==> src/rtl/acc_buffer.sv <==
// acc_buffer: multi-channel accumulator buffer with optional saturation, sticky overflow
// flags and a valid/ready drain port that streams entry rows 0..DEPTH-1.
module acc_buffer #(
    parameter int NUM_CH            = 4,
    parameter int DEPTH             = 8,
    parameter int IN_SUM_BITWIDTH   = 32,
    parameter int ACC_DATA_BITWIDTH = 40,
    parameter int SATURATE          = 1,
    parameter int CLR_ON_READ       = 1
) (
    input  logic                                  clk,
    input  logic                                  reset,
    input  logic                                  wrt_en,
    input  logic                                  acc_logic,
    input  logic [$clog2(DEPTH)-1:0]              wr_addr,
    input  logic [NUM_CH*IN_SUM_BITWIDTH-1:0]     part_sum_in,
    output logic                                  wr_drop,
    input  logic                                  drain_start,
    output logic                                  busy,
    output logic                                  out_valid,
    input  logic                                  out_ready,
    output logic [NUM_CH*ACC_DATA_BITWIDTH-1:0]   out_data,
    output logic [$clog2(DEPTH)-1:0]              out_addr,
    output logic                                  out_last,
    output logic                                  drain_done,
    output logic [NUM_CH-1:0]                     ovf
);
    localparam int AW  = $clog2(DEPTH);
    localparam int IN  = IN_SUM_BITWIDTH;
    localparam int ACC = ACC_DATA_BITWIDTH;
    localparam logic [AW-1:0]  LAST_ADDR = AW'(DEPTH - 1);
    localparam logic [ACC-1:0] ACC_MAX   = {1'b0, {(ACC-1){1'b1}}};
    localparam logic [ACC-1:0] ACC_MIN   = {1'b1, {(ACC-1){1'b0}}};

    typedef enum logic {S_IDLE, S_DRAIN} state_t;

    state_t            r_state, w_next;
    logic [ACC-1:0]    r_mem [NUM_CH][DEPTH];
    logic [AW-1:0]     r_rd_ptr;
    logic [NUM_CH-1:0] r_ovf;
    logic              r_drop, r_done;
    logic [ACC-1:0]    w_res [NUM_CH];
    logic [NUM_CH-1:0] w_of;
    logic              w_wr, w_fire, w_last, w_start;

    assign w_wr    = wrt_en && (r_state == S_IDLE);
    assign w_start = drain_start && (r_state == S_IDLE);
    assign w_fire  = out_ready && (r_state == S_DRAIN);
    assign w_last  = (r_rd_ptr == LAST_ADDR);

    always_ff @(posedge clk) begin
        if (reset) r_state <= S_IDLE;
        else       r_state <= w_next;
    end

    always_comb begin
        w_next = (r_state == S_IDLE) ? (drain_start ? S_DRAIN : S_IDLE)
                                     : ((out_ready && w_last) ? S_IDLE : S_DRAIN);
    end

    always_comb begin
        busy       = (r_state == S_DRAIN);
        out_valid  = (r_state == S_DRAIN);
        out_last   = (r_state == S_DRAIN) && w_last;
        out_addr   = r_rd_ptr;
        wr_drop    = r_drop;
        drain_done = r_done;
        ovf        = r_ovf;
    end

    // Overflow is only possible when adding two same-signed operands.
    for (genvar c = 0; c < NUM_CH; c++) begin : g_ch
        logic signed [IN-1:0]  w_in;
        logic signed [ACC-1:0] w_ext;
        logic [ACC-1:0]        w_old, w_sum;
        assign w_in    = part_sum_in[c*IN +: IN];
        assign w_ext   = ACC'(w_in);
        assign w_old   = r_mem[c][wr_addr];
        assign w_sum   = w_old + w_ext;
        assign w_of[c] = acc_logic && (w_old[ACC-1] == w_ext[ACC-1]) && (w_sum[ACC-1] != w_old[ACC-1]);
        assign w_res[c] = !acc_logic ? w_ext
                        : (w_of[c] && SATURATE != 0) ? (w_old[ACC-1] ? ACC_MIN : ACC_MAX)
                        : w_sum;
        assign out_data[c*ACC +: ACC] = r_mem[c][r_rd_ptr];
    end

    always_ff @(posedge clk) begin
        if (reset) begin
            for (int c = 0; c < NUM_CH; c++)
                for (int d = 0; d < DEPTH; d++)
                    r_mem[c][d] <= '0;
        end else begin
            for (int c = 0; c < NUM_CH; c++) begin
                if (w_wr)
                    r_mem[c][wr_addr] <= w_res[c];
                else if (w_fire && CLR_ON_READ != 0)
                    r_mem[c][r_rd_ptr] <= '0;
            end
        end
    end

    // A write coinciding with drain_start still reports its own overflow.
    always_ff @(posedge clk) begin
        if (reset) begin
            r_rd_ptr <= '0;
            r_ovf    <= '0;
            r_drop   <= 1'b0;
            r_done   <= 1'b0;
        end else begin
            r_rd_ptr <= w_start ? '0 : (w_fire ? r_rd_ptr + 1'b1 : r_rd_ptr);
            r_ovf    <= (w_start ? '0 : r_ovf) | (w_wr ? w_of : '0);
            r_drop   <= wrt_en && (r_state == S_DRAIN);
            r_done   <= w_fire && w_last;
        end
    end
endmodule

==> config.mk <==
export PLATFORM = ihp-sg13g2
export DESIGN_NAME = acc_buffer
export DESIGN_NICKNAME = d
export VERILOG_FILES = /design/src/rtl/acc_buffer.sv
export SDC_FILE = /design/constraint.sdc
export NUM_CORES = 2
export LEC_CHECK = 0
export BUFFER_PORTS_ARGS = -buffer_cell sg13g2_buf_4
export CAP_MARGIN = 20
export CORE_ASPECT_RATIO = 1.5
export CORE_MARGIN = 20
export CORE_UTILIZATION = 65
export DETAILED_ROUTE_END_ITERATION = 8
export GPL_TIMING_DRIVEN = 1
export PLACE_DENSITY = 0.85
export SLEW_MARGIN = 20
export SYNTH_ARGS = -nofsm -noshare
export SYNTH_HDL_FRONTEND = slang
export SYNTH_SLANG_ARGS = --single-unit
==> constraint.sdc <==
create_clock -name clk -period 9.22 [get_ports clk]
set_input_delay 0.461 -clock clk [delete_from_list [all_inputs] [get_ports clk]]
set_output_delay 0.461 -clock clk [all_outputs]
set_load 0.02 [all_outputs]
==> results.yml <==
yosys:
  avgSynthCellArea_um2: 15.9
  synth_area_leaders: "dfrbpq_1, o21ai_1, nand2_1, mux2_1, a22oi_1"
  yosysSeqAreaShare_pct: 42.0
  synth_mux_area_share_pct: 9.48
  synth-main-ff-cell: "dfrbpq_1"
  synthDominantCellAreaShare_pct: 42.0
  synth-compound-area-share_pct: 21.8
  syn-instance-count: 9465
  syn_area_mm2: 0.150
  yosysMostFrequentCell: "o21ai_1"
  synth-simple-area-share_pct: 14.6
  synth-xor-area-share_pct: 1.53
  synth_commonest_cells: "o21ai_1, nand2_1, dfrbpq_1, buf_1, a22oi_1"
  ys_ff_latch: 1290
  synth_area_leader_cell: "dfrbpq_1"
  synth_comb_area_leader: "compound AO/OA/AOI/OAI gates"
  yosysWarnings: 1
  synth_cell_type_count: 42
placed_design:
  placed_cell_area_mm2: 0.157
  port_buffers: 308
  globalplace.congestion: 0.564
  detailed_place_hpwl_um: 334000
routing:
  vias_per_cell: 7.67
  wl_per_cell_um: 40.1
  antenna_left: 0
  first_pass_iters: 5
  route.detailed.drc: 0
  drt-total-wl_um: 438000
  drt_iter0_drc: 10200
  num_vias: 83800
layout:
  nNetsFinal: 11100
  final_area_mm2: 0.167
  diodes: 0
  drive_above_1_share_pct: 5.61
  area_growth_pct: 10.8
  fillCellCount: 10000
timing:
  grt_setup_unrepaired: "false"
  finalSetupViolCount: 0
  min_period_ns: 5.97
  drv_slew: 0
  tns_ns: 0
  fin_skew_ns: 0.0223
  post-route-period-util_pct: 64.7
  hold_violations: 0
  maxSlewHeadroom_pct: 60.7
  fin_hold_ws_ns: 0.271
  fmax_ghz: 0.168
  fanout_violations: 1
  worst_pin_slew_ns: 0.984
setup_path:
  cp.required_ns: 9.51
  path_max_fanout: 8
  critPathArrivalTime_ns: 6.25
  cp-end-kind: "register"
  path_class: "input pin to register"
  crit_path_start_kind: "input pin"
die:
  floorplan.initialDensity_pct: 65.4
  die_h_um: 629
  tap_cells: 0
  rows: 155
  core-area_mm2: 0.230
  ios: 309
  die_area_mm2: 0.272
  dieWidth_um: 433
power_and_ir_drop:
  ir_worst_vdd_mv: 4.64
  p_per_area_mw_per_mm2: 85.1
  finalPower_mw: 14.2
  power.leakage_nw: 5030
clock_network:
  cts_sinks: 1290
  cts.root.buffer_cell: "buf_16"
  htreeDepth: 5
  post_cts_resized: 0
  path_clk_slew_ns: 0.02
  cts_setup_buffers: 0
  cts_inserted_buffers: 211
  cts_hold_buffers: 0
  cts_tree: "done"
  clk_latency_ns: 0.44
  cts_buffer_depth: 4
global_route:
  grt_first_pass_wirelength_um: 631000
  grt_pass1_vias: 76000
  overflow: 0
  antenna_found_initial: 1
  grt_usage_pct: 20.0
  grt_max_degree: 17
run_status:
  outcome: "finished, violations left"
  violations: "fanout limit"
min_path:
  hp-class: "input pin to register"
job:
  maxCapViolCount: 0
==> report_power, final <==
| part | switching, mW | internal (mW) |
|---|---|---|
| combinational | 0.842 | 0.387 |
| clock | 1.80 | 3.38 |
| sequential | 0.0554 | 7.71 |
| total | 2.70 | 11.5 |
==> path summary, 6_finish.rpt <==
check,start,depth (start not counted),slack [ns],to
worst min register to register,r_mem[2][305]$_SDFFE_PP0P_,2,0.29,r_mem[2][305]$_SDFFE_PP0P_
worst min-delay path,drain_start,3,0.27,busy$_SDFF_PP0_
worst max-delay path,wr_addr[0],24,3.26,r_mem[2][282]$_SDFFE_PP0P_
worst max register to register,r_mem[2][126]$_SDFFE_PP0P_,19,4.82,r_mem[2][282]$_SDFFE_PP0P_
==> state kept, by name (all words and copies together) (netlist names) <==
register	count
drain_done	1
busy	1
wr_drop	1
r_mem	1280
out_addr	3
ovf	4
==> through the flow <==
step	cells	util, %	worst slack, ns
4_1_cts	10900	72.5	3.35
3_3_place_gp	10700	68.3	3.15
6_report	10900	72.5	3.26
2_1_floorplan	10800	-	5.85
3_5_place_dp	10700	68.3	2.86
5_1_grt	10900	72.5	3.07
==> layer usage <==
| metal | track usage [%] | wire, µm | up-vias |
|---|---|---|---|
| Metal1 | - | - | 36300 |
| Metal3 | 29.1 | 179000 | 8123 |
| Metal5 | 0.267 | 3740 | - |
| Metal4 | 4.01 | 68500 | 327 |
| Metal2 | 49.1 | 187000 | 39100 |
==> cell families (layout without fill, tap and decap cells) <==
family,after synthesis,after routing
AND/OR/NAND/NOR,2644,2644
other,1,1290
flip-flops,1290,1290
multiplexers,662,662
buffers and inverters,1597,1772
XOR/XNOR,158,158
AO/OA/AOI/OAI,3113,3113
==> layout make-up <==
type / instances / area, µm² / share of cell area, %
clock buffer: 214 / 9710 / 5.83
inverter: 279 / 1520 / 0.915
tie: 1290 / 9360 / 5.62
sequential: 1290 / 63200 / 37.9
multi-input combinational: 6577 / 71300 / 42.8
timing repair buffer: 1279 / 11500 / 6.91
==> cell usage in the layout, fill, tap and decap left out, drive strengths merged <==
cell | synthesis | layout
xor2 | 37 | 37
nand3 | 121 | 121
nor3 | 119 | 119
a21oi | 255 | 255
inv | 279 | 279
a21o | 220 | 220
nand2b | 89 | 89
a22oi | 656 | 656
mux4 | 112 | 112
o21ai | 1553 | 1553
nor2 | 302 | 302
nand2 | 1416 | 1416
or2 | 84 | 84
nand3b | 57 | 57
nand4 | 46 | 46
buf | 1318 | 1493
tiehi | 1 | 1290
dfrbpq | 1290 | 1290
a221oi | 429 | 429
xnor2 | 121 | 121
nor4 | 40 | 40
and3 | 40 | 40
and4 | 21 | 21
mux2 | 550 | 550
nor2b | 103 | 103
and2 | 167 | 167
or4 | 10 | 10
or3 | 29 | 29
==> worst max-delay path, stage by stage <==
cell,delay [ns]
buf_4,0.07
buf_1,0.23
buf_1,0.24
nor2b_1,0.73
buf_1,0.47
buf_1,0.33
a221oi_1,0.16
a21o_1,0.22
a21oi_1,0.17
nor4_1,0.10
and4_1,0.11
o21ai_1,0.05
nand4_1,0.41
a221oi_1,0.48
or3_1,0.26
and2_1,0.25
buf_1,0.27
buf_1,0.18
buf_1,0.20
buf_1,0.20
nor4_1,0.09
or2_1,0.11
a22oi_1,0.32
o21ai_1,0.12
Note: power is estimated with default switching activity, not from simulation.
